### config.mk
export PLATFORM = asap7
export DESIGN_NAME = cross_bar_router_1xn
export DESIGN_NICKNAME = d
export VERILOG_FILES = /design/src/rtl/cross_bar_pkg.sv /design/src/rtl/cross_bar_skid_buffer.sv /design/src/rtl/cross_bar_router_1xn.sv
export SDC_FILE = /design/constraint.sdc
export NUM_CORES = 1
export LEC_CHECK = 0
export ABC_AREA = 0
export BUFFER_PORTS_ARGS = -buffer_cell BUFx2_ASAP7_75t_R
export CORE_ASPECT_RATIO = 1.1
export CORE_UTILIZATION = 54
export CORNER = TC
export CTS_CLUSTER_SIZE = 16
export DETAILED_ROUTE_END_ITERATION = 7
export GPL_TIMING_DRIVEN = 0
export PLACE_DENSITY_LB_ADDON = 0.3
export SYNTH_ARGS = -nofsm -noshare
export SYNTH_HDL_FRONTEND = slang
export SYNTH_HIERARCHICAL = 1
export SYNTH_MINIMUM_KEEP_SIZE = 0
export SYNTH_SLANG_ARGS = --single-unit
### constraint.sdc
# times in ps, capacitances in fF
create_clock -name aclk -period 850 [get_ports aclk]
set_clock_uncertainty 20 [all_clocks]
set_input_delay 42.5 -clock aclk [delete_from_list [all_inputs] [get_ports aclk]]
set_output_delay 42.5 -clock aclk [all_outputs]
set_load 0.5 [all_outputs]
### src/rtl/cross_bar_pkg.sv
// ============================================================================
// cross_bar_pkg : shared types and default widths for the cross-bar switch
// Revision      : 1.0
// ============================================================================
`default_nettype none
`timescale 1ns/1ps

package cross_bar_pkg;

  localparam int DEF_SSEL_WIDTH     = 2;
  localparam int DEF_DATA_WIDTH     = 32;
  localparam int DEF_DROP_CNT_WIDTH = 16;

  typedef enum logic [1:0] {
    IDLE   = 2'd0,
    ACTIVE = 2'd1,
    DROP   = 2'd2
  } route_state_t;

endpackage

`default_nettype wire

### src/rtl/cross_bar_skid_buffer.sv
// ============================================================================
// cross_bar_skid_buffer : 2-entry AXI-S register slice carrying {data, last, dest}
// Revision              : 1.0
// ============================================================================
`default_nettype none
`timescale 1ns/1ps

module cross_bar_skid_buffer
  import cross_bar_pkg::*;
#(
  parameter int DATA_WIDTH = DEF_DATA_WIDTH,
  parameter int DEST_WIDTH = DEF_SSEL_WIDTH
) (
  input  logic                  aclk,
  input  logic                  areset,
  input  logic                  s_valid,
  output logic                  s_ready,
  input  logic [DATA_WIDTH-1:0] s_data,
  input  logic                  s_last,
  input  logic [DEST_WIDTH-1:0] s_dest,
  output logic                  m_valid,
  input  logic                  m_ready,
  output logic [DATA_WIDTH-1:0] m_data,
  output logic                  m_last,
  output logic [DEST_WIDTH-1:0] m_dest
);

  localparam int ENTRY_WIDTH = DATA_WIDTH + 1 + DEST_WIDTH;

  logic [ENTRY_WIDTH-1:0] main_q, main_d;
  logic [ENTRY_WIDTH-1:0] skid_q, skid_d;
  logic                   main_valid_q, main_valid_d;
  logic                   skid_valid_q, skid_valid_d;
  logic                   ready_q, ready_d;
  logic [ENTRY_WIDTH-1:0] s_entry;
  logic                   push;
  logic                   drain;

  assign s_entry = {s_data, s_last, s_dest};
  assign push    = s_valid && ready_q;
  assign drain   = main_valid_q && m_ready;

  always_comb begin
    main_d       = main_q;
    skid_d       = skid_q;
    main_valid_d = main_valid_q;
    skid_valid_d = skid_valid_q;
    if (!main_valid_q || drain) begin
      // Skid always holds the older beat, so it refills main first.
      if (skid_valid_q) begin
        main_d       = skid_q;
        main_valid_d = 1'b1;
        skid_valid_d = 1'b0;
      end else if (push) begin
        main_d       = s_entry;
        main_valid_d = 1'b1;
      end else begin
        main_valid_d = 1'b0;
      end
    end else if (push) begin
      skid_d       = s_entry;
      skid_valid_d = 1'b1;
    end
    ready_d = !skid_valid_d;
  end

  always_ff @(posedge aclk) begin
    if (areset) begin
      main_q       <= '0;
      skid_q       <= '0;
      main_valid_q <= 1'b0;
      skid_valid_q <= 1'b0;
      ready_q      <= 1'b1;
    end else begin
      main_q       <= main_d;
      skid_q       <= skid_d;
      main_valid_q <= main_valid_d;
      skid_valid_q <= skid_valid_d;
      ready_q      <= ready_d;
    end
  end

  assign s_ready                  = ready_q;
  assign m_valid                  = main_valid_q;
  assign {m_data, m_last, m_dest} = main_q;

endmodule

`default_nettype wire

### src/rtl/cross_bar_router_1xn.sv
// ============================================================================
// cross_bar_router_1xn : packet-locked 1-to-N AXI-S router with invalid-dest drop
// Revision             : 1.0
// ============================================================================
`default_nettype none
`timescale 1ns/1ps

module cross_bar_router_1xn
  import cross_bar_pkg::*;
#(
  parameter int SSEL_WIDTH     = DEF_SSEL_WIDTH,
  parameter int CHANNEL_NO     = 2**SSEL_WIDTH,
  parameter int DATA_WIDTH     = DEF_DATA_WIDTH,
  parameter int DROP_CNT_WIDTH = DEF_DROP_CNT_WIDTH
) (
  input  logic                      aclk,
  input  logic                      areset,
  input  logic [DATA_WIDTH-1:0]     s_axis_tdata,
  input  logic                      s_axis_tvalid,
  input  logic                      s_axis_tlast,
  input  logic [SSEL_WIDTH-1:0]     s_axis_tdest,
  output logic                      s_axis_tready,
  output logic [DATA_WIDTH-1:0]     m_axis_tdata [CHANNEL_NO],
  output logic [CHANNEL_NO-1:0]     m_axis_tvalid,
  output logic [CHANNEL_NO-1:0]     m_axis_tlast,
  input  logic [CHANNEL_NO-1:0]     m_axis_tready,
  output logic [DROP_CNT_WIDTH-1:0] drop_count
);

  localparam logic [SSEL_WIDTH:0]     DEST_LIMIT = (SSEL_WIDTH+1)'(CHANNEL_NO);
  localparam logic [DROP_CNT_WIDTH-1:0] DROP_ONE = DROP_CNT_WIDTH'(1);

  route_state_t              state_q, state_d;
  logic [SSEL_WIDTH-1:0]     cur_dest_q, cur_dest_d;
  logic [DROP_CNT_WIDTH-1:0] drop_count_q, drop_count_d;

  logic                  accept;
  logic                  dest_ok;
  logic                  route_valid;
  logic [SSEL_WIDTH-1:0] route_dest;

  logic                  out_valid;
  logic                  out_ready;
  logic [DATA_WIDTH-1:0] out_data;
  logic                  out_last;
  logic [SSEL_WIDTH-1:0] out_dest;

  assign accept  = s_axis_tvalid && s_axis_tready;
  assign dest_ok = {1'b0, s_axis_tdest} < DEST_LIMIT;

  always_comb begin
    state_d      = state_q;
    cur_dest_d   = cur_dest_q;
    drop_count_d = drop_count_q;
    route_valid  = 1'b0;
    route_dest   = cur_dest_q;
    case (state_q)
      IDLE: begin
        if (accept) begin
          if (dest_ok) begin
            route_valid = 1'b1;
            route_dest  = s_axis_tdest;
            cur_dest_d  = s_axis_tdest;
            state_d     = s_axis_tlast ? IDLE : ACTIVE;
          end else begin
            if (drop_count_q != '1) begin
              drop_count_d = drop_count_q + DROP_ONE;
            end
            state_d = s_axis_tlast ? IDLE : DROP;
          end
        end
      end
      ACTIVE: begin
        if (accept) begin
          route_valid = 1'b1;
          if (s_axis_tlast) begin
            state_d = IDLE;
          end
        end
      end
      DROP: begin
        if (accept && s_axis_tlast) begin
          state_d = IDLE;
        end
      end
      default: state_d = IDLE;
    endcase
  end

  always_ff @(posedge aclk) begin
    if (areset) begin
      state_q      <= IDLE;
      cur_dest_q   <= '0;
      drop_count_q <= '0;
    end else begin
      state_q      <= state_d;
      cur_dest_q   <= cur_dest_d;
      drop_count_q <= drop_count_d;
    end
  end

  // Dropped beats never enter the slice, but ingress ready still comes from it.
  cross_bar_skid_buffer #(
    .DATA_WIDTH (DATA_WIDTH),
    .DEST_WIDTH (SSEL_WIDTH)
  ) u_skid (
    .aclk    (aclk),
    .areset  (areset),
    .s_valid (route_valid),
    .s_ready (s_axis_tready),
    .s_data  (s_axis_tdata),
    .s_last  (s_axis_tlast),
    .s_dest  (route_dest),
    .m_valid (out_valid),
    .m_ready (out_ready),
    .m_data  (out_data),
    .m_last  (out_last),
    .m_dest  (out_dest)
  );

  assign out_ready  = |(m_axis_tvalid & m_axis_tready);
  assign drop_count = drop_count_q;

  for (genvar i = 0; i < CHANNEL_NO; i++) begin : g_chan
    localparam logic [SSEL_WIDTH-1:0] CH_ID = SSEL_WIDTH'(i);
    assign m_axis_tvalid[i] = out_valid && (out_dest == CH_ID);
    assign m_axis_tdata[i]  = out_data;
    assign m_axis_tlast[i]  = out_last;
  end

endmodule

`default_nettype wire

After elaboration in Yosys (flattened, before gate mapping)
Index checks and enable logic that the tools add are counted.
- shift operators: 0
- equality and inequality tests: 9
- bitwise gates (word level): 2
- $mul: 0
- reduce and logical (&&, ||, !) cells: 19
- multiplexer cells: 16
- $add $sub $neg: 0
- order comparisons: 0
- div/mod/pow operators: 0
- operators by type and width (kind ; number):
    35-bit 2-to-1 mux ; 2
    2-bit 2-to-1 mux ; 6
    1-bit logical AND ; 8
    2-bit != test (second input constant) ; 4
    1-bit 2-to-1 mux ; 7
    2-bit equality test (second input constant) ; 3
    2-bit case mux with 3 select lines ; 1
    4-bit bitwise AND ; 1
    2-bit by 1-bit equality test with 1-bit output (second input constant) ; 2
    2-bit zero test ; 2
    2-bit AND reduction ; 2
    4-bit AND reduction ; 1
    4-bit OR reduction ; 1
    1-bit zero test ; 2
    2-bit nonzero test ; 1
    2-bit OR reduction ; 1
    1-bit logical OR ; 1
    1-bit NOT ; 1
- bits in read-only memories: 0
- latch bits: 0
- input port bits: 42
- output and inout bits: 153
- flip-flop bits (word level): 77
- memories kept: 0
- logic and storage cells: 53
- RAM bits: 0

Logic depth before layout (Yosys ltp)
Gate-level depths: netlist of run 1.
- depth after elaboration: 8
- gate-level depth with buffers: 11
- gate-level depth less buffers: 8

Hierarchy
Netlist of run 1, hierarchy kept.
- by module, submodules not included (module ; area each (um^2) ; cells an instance ; sequential area each (um^2) ; times used):
    cross_bar_skid_buffer ; 50.359 ; 402 ; 21.287 ; 1
    cross_bar_router_1xn ; 12.014 ; 146 ; 0.875 ; 1

Least setup slack after synthesis of run 1
OpenSTA, ideal clock, no wires.
- path type: register -> register
- start point: register u_skid.main_q[0]
- end point: register u_skid.skid_q[34]
- clock period less this slack: 338.8 ps
- library setup time: 20.2 ps
- path buffers: 3
- arrival time: 298.6 ps
- data required time: 809.8 ps
- setup slack: 511.2 ps
- stages on the path, launching flop included: 12
- path through: DFFHQNx1 -> INVx1 -> AND3x1 -> AO21x1 -> AO211x2 -> OR2x2 -> BUFx6f -> OR3x1 -> BUFx6f -> BUFx6f -> NAND2x1 -> OA211x2
- longest elaborated chain between the ends: 8
- elaborated cells between the ends (all ways): 14
- those cells by class: eq/ne (3); bitwise (2); reduce/logical (9)
- RTL lines (item ; RTL line ; text):
    from (decl) ; cross_bar_skid_buffer.sv:30 ; logic [ENTRY_WIDTH-1:0] main_q, main_d;
    from (signal assigned) ; cross_bar_skid_buffer.sv:75 ; main_q <= main_d;
    2-bit by 1-bit equality test with 1-bit output, or another cell as far along ; cross_bar_router_1xn.sv:126 ; assign m_axis_tvalid[i] = out_valid && (out_dest == CH_ID);
    1-bit logical AND ; cross_bar_router_1xn.sv:126 ;
    4-bit bitwise AND * ; cross_bar_router_1xn.sv:121 ; assign out_ready = |(m_axis_tvalid & m_axis_tready);
    4-bit OR reduction * ; cross_bar_router_1xn.sv:121 ;
    net out_ready ; cross_bar_router_1xn.sv:43 ; logic out_ready;
    1-bit logical AND * ; cross_bar_skid_buffer.sv:41 ; assign drain = main_valid_q && m_ready;
    1-bit logical OR * ; cross_bar_skid_buffer.sv:48 ; if (!main_valid_q || drain) begin
    1-bit NOT (no source line) * ; n/a ;
    2-bit AND reduction (no source line) * ; n/a ;
    to (signal assigned) ; cross_bar_skid_buffer.sv:76 ; skid_q <= skid_d;
    to (decl) ; cross_bar_skid_buffer.sv:31 ; logic [ENTRY_WIDTH-1:0] skid_q, skid_d;
Mark *: on every way through the listed nets, which the timed path passes. The rest lies on a longest branch.
A chain may end at the register's enable or synchronous reset.

Worst setup path after layout of run 1
- start point: register u_skid.main_q[0]
- end point: register u_skid.skid_q[26]
The elaborated chain is that of the path after synthesis.

==> results.md, run 1 <==
- The height of the die is 13.3 µm.
- Once layout is complete, the utilization of the core stands at 73.3%.
- The clock period could shrink to 359 ps.
- The post-synthesis instance total is 548.
- The final layout contains routed wiring with a total length of 1.42 mm.
- The fraction of synthesis flops using an asynchronous set or reset pin is 0%.
- After routing the design area is 82.8 µm².
- The highest layer touched by signal routing is M5.
- Wire segments on M4 add up to 164 µm in the final route.
- In this design, the stage delay of the slowest critical-path cell is 53 ps.
- The first-pass iteration count of the detailed router is 4.
- TritonCTS created 9 clock buffers.
- Port buffering added 178 buffers.
- The final weighted congestion in routability-driven placement is 0.535.
- Together, buffers and inverters on the worst path number 4.
- The max-slew headroom at the worst pin is 77.1%.
- Setup total negative slack on the finished layout was measured at 0 ps.
- The dominant delay contributor by cell family on the critical path is buffers and inverters.
- Entering global routing, the biggest net connects 13 pins.
- The dominant synthesized flop cell is DFFHQNx1_ASAP7_75t_R.
- Setup violations remaining at the end of the flow were counted as 0.
- After synthesis the cells add up to 62.4 µm².
- The final number of hold-violating endpoints is 0.
- The maximum level of the CTS H-tree is 3.
- The count of warnings emitted by yosys is 33.
- The critical path class is reg2reg.
- The fraction of final layout cells with drive strength greater than 1 is 63.4%.
- The final net count is 831.
- The tree is rooted in a BUFx4_ASAP7_75t_R.
- The total I/O pin count is 195.
- For the worst setup path, the data required time is 881 ps.
- For this block, wires on M2 add up to 498 µm.
- The measured slew at the worst slew-check pin is 73.2 ps.
- Sorting the synthesized cells by area gives the leading types as DFFHQNx1_ASAP7_75t_R, BUFx2_ASAP7_75t_R, OA21x2_ASAP7_75t_R, OA211x2_ASAP7_75t_R, AND3x1_ASAP7_75t_R.
- For this design the ratio of total power to cell area is 3430 nW/µm².
- The worst-case clock buffer depth is 2.
- For this run, the top clock speed supported by timing is 2790 MHz.
- The final count of pins violating max slew is 0.
- The run finished with clean final reports.
- Setup repair after global routing left no endpoint under its margin.
- The total overflow left after global routing is 0.
- The master of the slowest instance on the critical path is DFFHQNx1_ASAP7_75t_R.
- The cell area after placement is 78.4 µm².
- The post-DP HPWL is 1.10 mm.
- Walking the worst path, the cells encountered are INVx1, AND3x1, AO21x1, AO211x2, OR2x2, BUFx6f, OR3x1, BUFx6f, BUFx6f, NAND2x1, OA211x2.
- The average wire per cell in the routed design is 1.62 µm.
- The number of antenna diodes in the final layout is 0.
- Summed over all nets, wire length on M3 after detailed routing comes to 680 µm.
- The TritonCTS clock tree is done.
- The cell row count is 41.
- STA classifies the critical path startpoint as a register.
- After synthesis, the most frequently instantiated cells are BUFx2_ASAP7_75t_R, DFFHQNx1_ASAP7_75t_R, OA21x2_ASAP7_75t_R.
- The total setup buffers inserted after CTS is 0.
- The total DRC errors in the routed layout is 0.
- The area share of the largest cell type after synthesis is 35.5%.
- The minimum hold slack is 7.50 ps.
- The number of storage elements in the synthesis netlist is 76.
- The library cell with the highest instance count after synthesis is BUFx2_ASAP7_75t_R.
- The number of nets still failing antenna checks after routing is 0.
- The wire length of the first global-routing pass is 2.30 mm.
- Measured along the x axis, the die boundary spans 12.2 µm.
- The total power consumption of the routed design is 0.284 mW.
- The cell with the most instances on the worst path is BUFx6f_ASAP7_75t_R.
- Using the TritonRoute via totals, the vias-per-cell ratio works out to 6.04.
- STA puts the critical path data arrival time at 390 ps.
- The layout overhead on the synthesized area is 32.7%.
- The area enclosed by the die boundary is 163 µm².
- Max-cap violations in this run came to 0.
- A synthesized cell averages 0.114 µm².
- The initial core utilization is 55.2%.
- The via count of the first global-routing pass was 5212.
- In this run the worst hold path is classified as in2reg.
- Dividing the final minimum period by the clock period gives 42.2%.
- The worst-case vdd ir drop is 0.00161 V.
- Global routing used 10.6% of the available tracks across all layers.
- The clock latency on the worst-skew pair is 63 ps.
- The CTS sink count is 76.
- The detailed-route via count is 5293.
- The endpoint kind of the worst setup timing path is a register.
- The library cell occupying the most area in the post-synthesis netlist is DFFHQNx1_ASAP7_75t_R.
- The core outline area is 113 µm².
- The initial DRC count is 101.
- The analysis attributes to cell leakage a power of 84.5 nW.
- The largest fanout of any net on the critical path is 10.
- Clock-pin slew was measured on the worst setup and hold paths at 24 ps.
- The number of different library cells used by synthesis comes to 20.
- The share of the yosys chip area belonging to registers is 35.5%.
[tightest hold or removal path, stage by stage]
cell and delay [ps]:
BUFx2_ASAP7_75t_R 15, BUFx2_ASAP7_75t_R 18, OA211x2_ASAP7_75t_R 30
[through the flow]
step	setup WS, ps	cells
floorplan	511	563
global placement	497	823
detailed placement	493	823
CTS	495	873
global route	484	876
finish	491	876
[report_power, final]
| group | internal, mW | leakage, nW | switching [mW] |
|---|---|---|---|
| Clock | 0.0325 | 2.05 | 0.0362 |
| Combinational | 0.0528 | 65.4 | 0.0389 |
| Sequential | 0.119 | 17.0 | 0.00497 |
| Total | 0.204 | 84.5 | 0.0801 |
[kinds of logic (layout without fill, tap and decap cells)]
| family | Yosys count | after routing | share of synthesized area (%) |
|---|---|---|---|
| AOI/OAI and AO/OA | 148 | 148 | 24.5 |
| buffers and inverters | 197 | 428 | 21.8 |
| DFF | 76 | 76 | 35.5 |
| other | 1 | 16 | 0.0701 |
| and+or+nand+nor | 126 | 126 | 18.2 |
[cells in the final DEF (no fill, tap or decap)]
master,instances
TIELOx1_ASAP7_75t_R,16
AND3x4_ASAP7_75t_R,1
AND4x1_ASAP7_75t_R,2
OA211x2_ASAP7_75t_R,36
AND3x1_ASAP7_75t_R,40
OA21x2_ASAP7_75t_R,74
DFFHQNx1_ASAP7_75t_R,76
BUFx4_ASAP7_75t_R,9
INVx1_ASAP7_75t_R,43
OR3x1_ASAP7_75t_R,2
AND2x4_ASAP7_75t_R,3
OAI21x1_ASAP7_75t_R,1
BUFx6f_ASAP7_75t_R,6
BUFx3_ASAP7_75t_R,3
NOR2x1_ASAP7_75t_R,39
BUFx2_ASAP7_75t_R,361
OR2x2_ASAP7_75t_R,3
NAND2x1_ASAP7_75t_R,36
INVx2_ASAP7_75t_R,1
BUFx10_ASAP7_75t_R,2
INVx3_ASAP7_75t_R,3
AO21x1_ASAP7_75t_R,36
AO211x2_ASAP7_75t_R,1
[sequential cells by signal (all words and copies together), names as in the netlist]
register	flops
state_q	1
u_skid/m_valid	1
u_skid/s_ready	1
u_skid/skid_valid_q	1
u_skid/main_q	35
u_skid/skid_q	35
cur_dest_q	2
[path summary, 6_finish.rpt]
path / startpoint / cells after the start / slack (ps) / endpoint
setup / recovery: u_skid/main_q[0]$_SDFFE_PP0P_ / 11 / 491 / u_skid/skid_q[26]$_SDFFE_PP0P_
hold reg to reg: cur_dest_q[0]$_SDFF_PP0_ / 2 / 54 / cur_dest_q[0]$_SDFF_PP0_
hold / removal: s_axis_tdata[26] / 3 / 8 / u_skid/skid_q[29]$_SDFFE_PP0P_
setup reg to reg: u_skid/main_q[0]$_SDFFE_PP0P_ / 11 / 491 / u_skid/skid_q[26]$_SDFFE_PP0P_
[layout make-up]
type / instances / area (µm²)
tie: 16 / 0.700
buffer: 153 / 11.6
fill: 642 / 30.2
sequential: 76 / 22.2
multi-input combinational: 274 / 26.6
clock buffer: 13 / 1.47
inverter: 44 / 1.94
tap: 82 / 2.39
timing repair buffer: 215 / 15.7
clock inverter: 3 / 0.219
[what timing repair did]
action | in CTS | in global routing
hold buffers | 34 | 3
hold endpoints to repair | 37 | 3
resized for setup | 0 | 0
[per-layer routing]
metal,track usage [%],up-vias
M2,21.0,2657
M4,4.34,109
M7,0,-
M5,4.63,0
M1,-,2147
M6,0,0
M3,21.9,380
(Power assumes the default switching activity.)
==> run 2: changes to the inputs <==
--- a/config.mk
+++ b/config.mk
@@ -5,10 +5,10 @@
 export SDC_FILE = /design/constraint.sdc
 export NUM_CORES = 1
 export LEC_CHECK = 0
-export ABC_AREA = 0
+export ABC_AREA = 1
 export BUFFER_PORTS_ARGS = -buffer_cell BUFx2_ASAP7_75t_R
 export CORE_ASPECT_RATIO = 1.1
-export CORE_UTILIZATION = 54
+export CORE_UTILIZATION = 47
 export CORNER = TC
 export CTS_CLUSTER_SIZE = 16
 export DETAILED_ROUTE_END_ITERATION = 7
==> constraint.sdc (replaced) <==
# times in ps, capacitances in fF
create_clock -name aclk -period 315 [get_ports aclk]
set_clock_uncertainty 20 [all_clocks]
set_input_delay 15.75 -clock aclk [delete_from_list [all_inputs] [get_ports aclk]]
set_output_delay 15.75 -clock aclk [all_outputs]
set_load 0.5 [all_outputs]
==> run 2 against run 1 <==
Effect of this change:
- the run now ends with negative setup slack unresolved
- cell count up 16%
- non-clock buffer count up 86
- hold slack better by 3.6 ps
- via count up 12%
- core utilization down 6.2 points
- register-to-register slack worse by 490 ps
- synthesized cell count up 8.6%
- flip-flop and latch count unchanged
- clock power rose to 2.7 times the previous value
- maximum frequency up 13%
- die area up 25%
- critical endpoint is now u_skid/main_q[30]$_SDFFE_PP0P_
- highest routed layer unchanged
==> results.md, run 2 <==
- The run finished, with violations left.
- The final reports fail on negative setup slack.
- The ratio of routed vias to standard cells is 5.81 (-3.8%).
- The measured slew at the worst slew-check pin came to 97.7 ps (+24.6 ps).
- The M3 wire length is 842 µm (+24%).
- The TritonCTS clock tree is done.
- The utilization after layout is 67.0% (-6.2 points).
- The count of warnings emitted by yosys came to 33 (unchanged).
- The largest fanout of any net on the critical path is 5 (-5).
- The maximum cell stage delay along the critical path was 62 ps (+9 ps).
- The library cell occupying the most area in the post-synthesis netlist is DFFHQNx1_ASAP7_75t_R.
- The distinct cell type count of the synthesized netlist was 19 (-5.0%).
- The initial DRC count is 118 (+17%).
- The fraction of synthesis flops using an asynchronous set or reset pin is 0% (unchanged).
- The average wire per cell in the routed design was 1.61 µm (-0.88%).
- The worst-case vdd ir drop is 0.00240 V (+49%).
- The power per unit of standard cell area is 8250 nW/µm² (+140%).
- The final count of pins violating max slew is 0 (unchanged).
- The horizontal die dimension is 13.7 µm (+12%).
- By instance count, the leading cell after synthesis is BUFx2_ASAP7_75t_R.
- The number of nets still failing antenna checks after routing was 0 (unchanged).
- The final number of hold-violating endpoints is 0 (unchanged).
- The overall routing resource usage is 9.81% (-0.80 points).
- The clock slew at the register clock pins of the worst setup and hold paths is 23 ps (about the same).
- The leftover overflow at the end of global routing is 0 (unchanged).
- The total I/O pin count is 195 (unchanged).
- The detailed-route via count is 5917 (+12%).
- The layout overhead on the synthesized area is 40.0%.
- The height of the die was 14.8 µm (+12%).
- In the final layout, the registers with the most flip-flops are u_skid/main_q: 35 flops, u_skid/skid_q: 35 flops, cur_dest_q: 2 flops.
- The critical path required time is 344 ps (-536 ps).
- The post-DP HPWL came to 1.22 mm (+11%).
- The final setup TNS is -20.4 ps (-20.4 ps).
- The number of antenna diodes is 0 (unchanged).
- The core outline area is 147 µm² (+30%).
- The startpoint kind of the worst setup timing path is a register.
- The library cells used most frequently in the layout, excluding fill and tap cells, are BUFx2_ASAP7_75t_R, DFFHQNx1_ASAP7_75t_R, AOI21x1_ASAP7_75t_R, NAND2x1_ASAP7_75t_R, OAI21x1_ASAP7_75t_R.
- The count of port buffers added during placement is 178 (unchanged).
- The total routed wire length on the M2 layer was 577 µm (+16%).
- The count of maximum capacitance violations is 0 (unchanged).
- The endpoint arrival time on the critical path is 347 ps (-42 ps).
- The class of the most critical hold timing path is in2reg.
- The fraction of final layout cells with drive strength greater than 1 came to 52.5% (-11 points).
- The M4 layer wire length in the routed design came to 133 µm (-19%).
- The wire length of the first global-routing pass is 2.67 mm (+16%).
- The total power consumption of the routed design was 0.814 mW (+190%).
- The highest achievable clock rate is 3150 MHz (+13%).
- The final weighted congestion in routability-driven placement came to 0.555 (+3.8%).
- The worst-case clock buffer depth is 2 (unchanged).
- The final net count came to 961 (+16%).
- The time the worst path needs with I/O delays and setup is 318 ps (-41.1 ps).
- The number of CTS-inserted buffers is 9 (unchanged).
- The mean post-synth cell area was 0.119 µm² (+4.2%).
- The detailed-route wire length is 1.64 mm (+15%).
- The clock latency on the worst-skew pair came to 63 ps (about the same).
- The critical path is of the reg2reg type.
- The area share of the largest cell type after synthesis is 31.4% (-4.1 points).
- STA classifies the critical path endpoint as a register.
- Ranked by instance count, the synthesized netlist is headed by BUFx2_ASAP7_75t_R, DFFHQNx1_ASAP7_75t_R, NAND2x1_ASAP7_75t_R.
- The initial core utilization is 47.9% (-7.3 points).
- Setup repair after global routing could not meet its margin everywhere.
- The maximum number of pins on one net before global-route repair is 12 (-1).
- Traced cell by cell, the critical path runs through INVx2, NAND2x2, NOR3x1, NOR2x1, NAND2x2, NOR2x2, AOI21x1, BUFx3, BUFx6f, NAND2x1, AOI21x1.
- The number of storage elements in the synthesis netlist is 76 (unchanged).
- The worst slack after detailed placement is -37.4 ps (-531 ps).
- The post-synthesis instance total came to 595 (+8.6%).
- The total DRC errors in the routed layout is 0 (unchanged).
- The final clock period utilization by the worst path is 101% (+59 points).
- The dominant synthesized flop cell is DFFHQNx1_ASAP7_75t_R.
- The area enclosed by the die boundary is 203 µm² (+25%).
- The final number of setup-violating endpoints is 14 (+14).
- The first-pass iteration count of the detailed router came to 4 (unchanged).
- The leakage power total was 91.4 nW (+8.2%).
- The combined area of all synthesized cells came to 70.6 µm² (+13%).
- Ranked by total cell area, the synthesized netlist is headed by DFFHQNx1_ASAP7_75t_R, BUFx2_ASAP7_75t_R, AOI21x1_ASAP7_75t_R, OAI21x1_ASAP7_75t_R, NAND2x1_ASAP7_75t_R.
- The root buffer selected by CTS is BUFx4_ASAP7_75t_R.
- The cell row count is 47 (+15%).
- The commonest non-fill, non-tap cell in the layout is BUFx2_ASAP7_75t_R.
- The worst setup margin is -2.90 ps (-494 ps).
- The maximum level of the CTS H-tree is 3 (unchanged).
- The minimum hold slack came to 11.1 ps (+3.61 ps).
- The max-slew headroom at the worst pin came to 69.5% (-7.7 points).
- For this design, the slowest cell found on the critical path is DFFHQNx1_ASAP7_75t_R.
- The via count of the first global-routing pass is 5935 (+14%).
- The share of the yosys chip area belonging to registers is 31.4% (-4.1 points).
- The CTS sink count is 76 (unchanged).
run 2: cell count changes in the layout (fill, tap and decap cells not counted), sizes merged, moves of 35 or more:
| cell | previous run | this run |
|---|---|---|
| NAND2 | 36 | 79 |
| BUF | 381 | 470 |
| OAI21 | 1 | 70 |
| NAND3 | 0 | 35 |
| OA21 | 74 | 1 |
| OA211 | 36 | 0 |
| AOI21 | 0 | 75 |
| AND3 | 41 | 2 |
run 2: repair_timing:
| item | in CTS | in global routing |
|---|---|---|
| resized for setup | 5 | 14 |
| hold endpoints to repair | 73 | 0 |
| gates cloned | 1 | 1 |
| setup buffers | 3 | 3 |
| setup endpoints to repair | 46 | 71 |
| pin swaps | 3 | 5 |
| hold buffers | 112 | 0 |
run 2: power breakdown:
| part | internal, mW | switching [mW] |
|---|---|---|
| clock network | 0.0911 | 0.0965 |
| logic | 0.145 | 0.160 |
| registers | 0.313 | 0.00842 |
run 2: per-stage QoR:
| stage | cells | area (µm²) |
|---|---|---|
| final | 1018 | 98.8 |
| after global routing | 1018 | 98.8 |
| after CTS | 1014 | 97.6 |
| after detailed placement | 882 | 87.3 |
| after global placement | 882 | 87.3 |
| after floorplan | 610 | 71.5 |
run 2: worst max-delay path, delay by kind of cell, from the launching register on:
kind                   cells  cell delay (ps)
AOI/OAI and AO/OA          2               35
DFF                        1               62
buffers and inverters      3               72
and+or+nand+nor            6              110
run 2: kinds of logic after synthesis:
group	after synthesis	synth area share (%)
AOI/OAI and AO/OA	184	28.8
buffers and inverters	206	19.5
DFF	76	31.4
other	1	0.0620
and+or+nand+nor	128	20.2
run 2: final cells by class:
cell class | instances | area, µm²
buffer | 157 | 12.3
multi-input combinational | 313 | 35.0
tie | 16 | 0.700
sequential | 76 | 22.2
clock buffer | 16 | 1.69
inverter | 49 | 2.20
timing repair buffer | 297 | 22.0
tap | 94 | 2.74
fill | 782 | 48.6
run 2: worst paths after layout:
check	start	end	slack, ps	cells after the start
min	areset	cur_dest_q[0]$_SDFF_PP0_	11	6
min reg2reg	u_skid/skid_q[19]$_SDFFE_PP0P_	u_skid/skid_q[19]$_SDFFE_PP0P_	49	2
max	u_skid/m_valid$_SDFFE_PP0P_	u_skid/main_q[30]$_SDFFE_PP0P_	-3	11
max reg2reg	u_skid/m_valid$_SDFFE_PP0P_	u_skid/main_q[30]$_SDFFE_PP0P_	-3	11
run 2: routing by layer:
metal	part of all wire, %	GRT usage (%)
M2	35	19.1
M5	5.1	4.16
M3	51	20.9
M6	0	0
M4	8.1	3.57
M7	0	0
==> run 3: changes to the inputs <==
--- a/config.mk
+++ b/config.mk
@@ -6,9 +6,9 @@
 export NUM_CORES = 1
 export LEC_CHECK = 0
 export ABC_AREA = 1
-export BUFFER_PORTS_ARGS = -buffer_cell BUFx2_ASAP7_75t_R
+export BUFFER_PORTS_ARGS = -buffer_cell BUFx4_ASAP7_75t_R
 export CORE_ASPECT_RATIO = 1.1
-export CORE_UTILIZATION = 47
+export CORE_UTILIZATION = 40
 export CORNER = TC
 export CTS_CLUSTER_SIZE = 16
 export DETAILED_ROUTE_END_ITERATION = 7
==> run 3 against run 2 <==
Effect of this change:
- the flow now finishes without violations
- clock power down 19%
- non-clock buffer count decreased by 25
- sequential share of layout area shrank 0.59 points
- register-to-register slack gained 12 ps
- maximum frequency grew 3.8%
- core utilization shrank 8.7 points
- wire length fell by 0.61%
- clock-buffer cell count decreased by 4
- combinational power up 6.9%
- cell count is 2.1% lower
- die area is 15% higher
==> results.md, run 3 (synthesized netlist as in run 2, its figures left out) <==
- The run finished with clean final reports.
- The worst-case clock buffer depth is 2 (unchanged).
- The detailed-route via count is 5752 (-2.8%).
- The final number of hold-violating endpoints is 0 (unchanged).
- The first-pass iteration count of the detailed router was 3 (-1).
- The M3 wire length is 805 µm (-4.4%).
- The count of port buffers added during placement was 178 (unchanged).
- The slack of the worst reg-to-reg path came to 9 ps (+12 ps).
- The final setup TNS came to 0 ps (+20.4 ps).
- The final number of setup-violating endpoints is 0 (-14).
- The initial DRC count is 101 (-14%).
- The worst slack after detailed placement is -34.6 ps (+2.84 ps).
- The area taken by flip-flops and latches is 22.2 µm² (unchanged).
- The total DRC errors in the routed layout came to 0 (unchanged).
- The highest achievable clock rate is 3270 MHz (+3.8%).
- The ratio of routed vias to standard cells came to 5.77 (-0.74%).
- The post-DP HPWL came to 1.26 mm (+3.3%).
- The cell row count was 51 (+8.5%).
- The worst reg2reg path endpoint is u_skid/skid_q[28]$_SDFFE_PP0P_.
- The average wire per cell in the routed design is 1.63 µm (+1.5%).
- The core outline area is 174 µm² (+18%).
- The startpoint identified for the worst hold timing path is s_axis_tdata[31].
- The via count of the first global-routing pass is 5757 (-3.0%).
- The final clock period utilization by the worst path is 97.2% (-3.7 points).
- The maximum number of pins on one net before global-route repair came to 11 (-1).
- The fraction of final layout cells with drive strength greater than 1 is 50.7% (-1.8 points).
- The max-slew headroom at the worst pin came to 71.1% (+1.6 points).
- The CTS sink count came to 76 (unchanged).
- The clock slew at the register clock pins of the worst setup and hold paths came to 22 ps (about the same).
- The area enclosed by the die boundary came to 234 µm² (+15%).
- The library cell used most frequently in the layout, excluding fill and tap cells, is BUFx2_ASAP7_75t_R.
- The largest fanout of any net on the critical path was 10 (+5).
- The detailed-route wire length came to 1.63 mm (-0.61%).
- The height of the die is 15.9 µm (+7.3%).
- The critical path required time came to 344 ps (about the same).
- The leftover overflow at the end of global routing is 0 (unchanged).
- The footprint of the multi-input gates is 34.8 µm² (-0.50%).
- The final net count came to 936 (-2.6%).
- Setup repair after global routing could not meet its margin everywhere.
- The root buffer selected by CTS is BUFx4_ASAP7_75t_R.
- The class of the most critical hold timing path is in2reg.
- The time the worst path needs with I/O delays and setup came to 306 ps (-11.7 ps).
- The sink of the worst hold path is u_skid/skid_q[34]$_SDFFE_PP0P_.
- The clock latency on the worst-skew pair is 62 ps (about the same).
- The beginning of the worst register-to-register path is u_skid/main_q[0]$_SDFFE_PP0P_.
- The number of nets still failing antenna checks after routing is 0 (unchanged).
- The maximum level of the CTS H-tree is 3 (unchanged).
- The layout overhead on the synthesized area is 43.8%.
- The cell count of the worst hold path is 5 (-1).
- The total I/O pin count was 195 (unchanged).
- The final count of pins violating max slew is 0 (unchanged).
- The startpoint kind of the worst setup timing path is a register.
- The overall routing resource usage came to 8.47% (-1.3 points).
- The M4 layer wire length in the routed design came to 143 µm (+7.5%).
- The number of antenna diodes is 0 (unchanged).
- The horizontal die dimension is 14.7 µm (+7.2%).
- In the final layout, the registers with the most flip-flops are u_skid/main_q: 35 flops, u_skid/skid_q: 35 flops, cur_dest_q: 2 flops.
- The count of filler cells inserted in the layout is 930 (+19%).
- The worst-case vdd ir drop is 0.00245 V (+2.1%).
- The critical path class is reg2reg.
- The library cells used most frequently in the layout, excluding fill and tap cells, are BUFx2_ASAP7_75t_R, BUFx4_ASAP7_75t_R, DFFHQNx1_ASAP7_75t_R, NAND2x1_ASAP7_75t_R, AOI21x1_ASAP7_75t_R.
- The leakage power total is 102 nW (+11%).
- The worst setup margin is 8.85 ps (+11.7 ps).
- The endpoint arrival time on the critical path was 335 ps (-12 ps).
- The measured slew at the worst slew-check pin is 92.5 ps (-5.24 ps).
- The wire length of the first global-routing pass is 2.58 mm (-3.5%).
- The TritonCTS clock tree is done.
- The total routed wire length on the M2 layer was 574 µm (-0.52%).
- The number of cell instances on the worst register-to-register path is 10 (-1).
- The power per unit of standard cell area is 7890 nW/µm² (-4.3%).
- The initial core utilization is 40.5% (-7.3 points).
- The number of CTS-inserted buffers was 9 (unchanged).
- The endpoint kind of the worst setup timing path is a register.
- The minimum hold slack is 3.35 ps (-7.76 ps).
- The final weighted congestion in routability-driven placement was 0.564 (+1.5%).
- The count of maximum capacitance violations is 0 (unchanged).
-- run 3: layer usage --
| layer | track usage [%] | vias to the layer above | share of wire, % |
|---|---|---|---|
| M7 | 0 | - | 0 |
| M6 | 0 | 0 | 0 |
| M5 | 3.47 | 0 | 6.5 |
| M4 | 3.18 | 117 | 8.8 |
| M3 | 18.0 | 302 | 49 |
| M2 | 16.6 | 2949 | 35 |
| M1 | - | 2384 | - |
-- run 3: report_power, final --
| part | internal [mW] | switching, mW | total, mW |
|---|---|---|---|
| Clock | 0.0635 | 0.0896 | 0.153 |
| Combinational | 0.169 | 0.156 | 0.326 |
| Sequential | 0.313 | 0.00833 | 0.322 |
| Total | 0.546 | 0.254 | 0.801 |
-- run 3: worst max path at each step --
stage / startpoint / end / slack, ps
after global routing: u_skid/main_q[0]$_SDFFE_PP0P_ / u_skid/skid_q[28]$_SDFFE_PP0P_ / -2
final: u_skid/main_q[0]$_SDFFE_PP0P_ / u_skid/skid_q[28]$_SDFFE_PP0P_ / 9
after detailed placement: u_skid/m_valid$_SDFFE_PP0P_ / u_skid/main_q[0]$_SDFFE_PP0P_ / -35
after CTS: u_skid/main_q[1]$_SDFFE_PP0P_ / u_skid/main_q[22]$_SDFFE_PP0P_ / 0.4
after global placement: u_skid/m_valid$_SDFFE_PP0P_ / u_skid/main_q[0]$_SDFFE_PP0P_ / -31
after floorplan: u_skid/m_valid$_SDFFE_PP0P_ / u_skid/main_q[0]$_SDFFE_PP0P_ / -3
-- run 3: stage by stage --
| stage | utilization, % | area, µm² | power (mW) | cells |
|---|---|---|---|---|
| 2_1_floorplan | - | 71.5 | 0.520 | 610 |
| 3_3_place_gp | 53.3 | 92.7 | 0.629 | 890 |
| 3_5_place_dp | 53.3 | 92.7 | 0.633 | 890 |
| 4_1_cts | 57.7 | 100 | 0.799 | 990 |
| 5_1_grt | 58.3 | 101 | 0.828 | 997 |
| 6_report | 58.3 | 101 | 0.801 | 997 |
-- run 3: what timing repair did --
action,CTS,global route
hold endpoints to repair,72,0
pin swaps,4,7
hold buffers,85,0
gates cloned,1,1
gates resized for setup,5,12
setup buffers,3,6
endpoints found under the setup margin,36,45
-- run 3: final cells by class --
class | count | area share, %
Buffer | 156 | 11.8
Clock buffer | 12 | 1.16
Inverter | 49 | 2.20
Multi-Input combinational cell | 313 | 34.3
Sequential cell | 76 | 21.8
Tap cell | 102 | 2.93
Tie cell | 16 | 0.690
Timing Repair Buffer | 273 | 25.1
-- run 3: worst max-delay path, stage by stage (launching register included) --
cell	delay, ps
DFFHQNx1_ASAP7_75t_R	55
INVx2_ASAP7_75t_R	25
NOR2x2_ASAP7_75t_R	20
NAND2x2_ASAP7_75t_R	14
NOR2x1_ASAP7_75t_R	13
NOR2x1_ASAP7_75t_R	17
NAND2x2_ASAP7_75t_R	16
NOR2x2_ASAP7_75t_R	21
BUFx2_ASAP7_75t_R	50
NAND3x1_ASAP7_75t_R	18
AOI21x1_ASAP7_75t_R	15
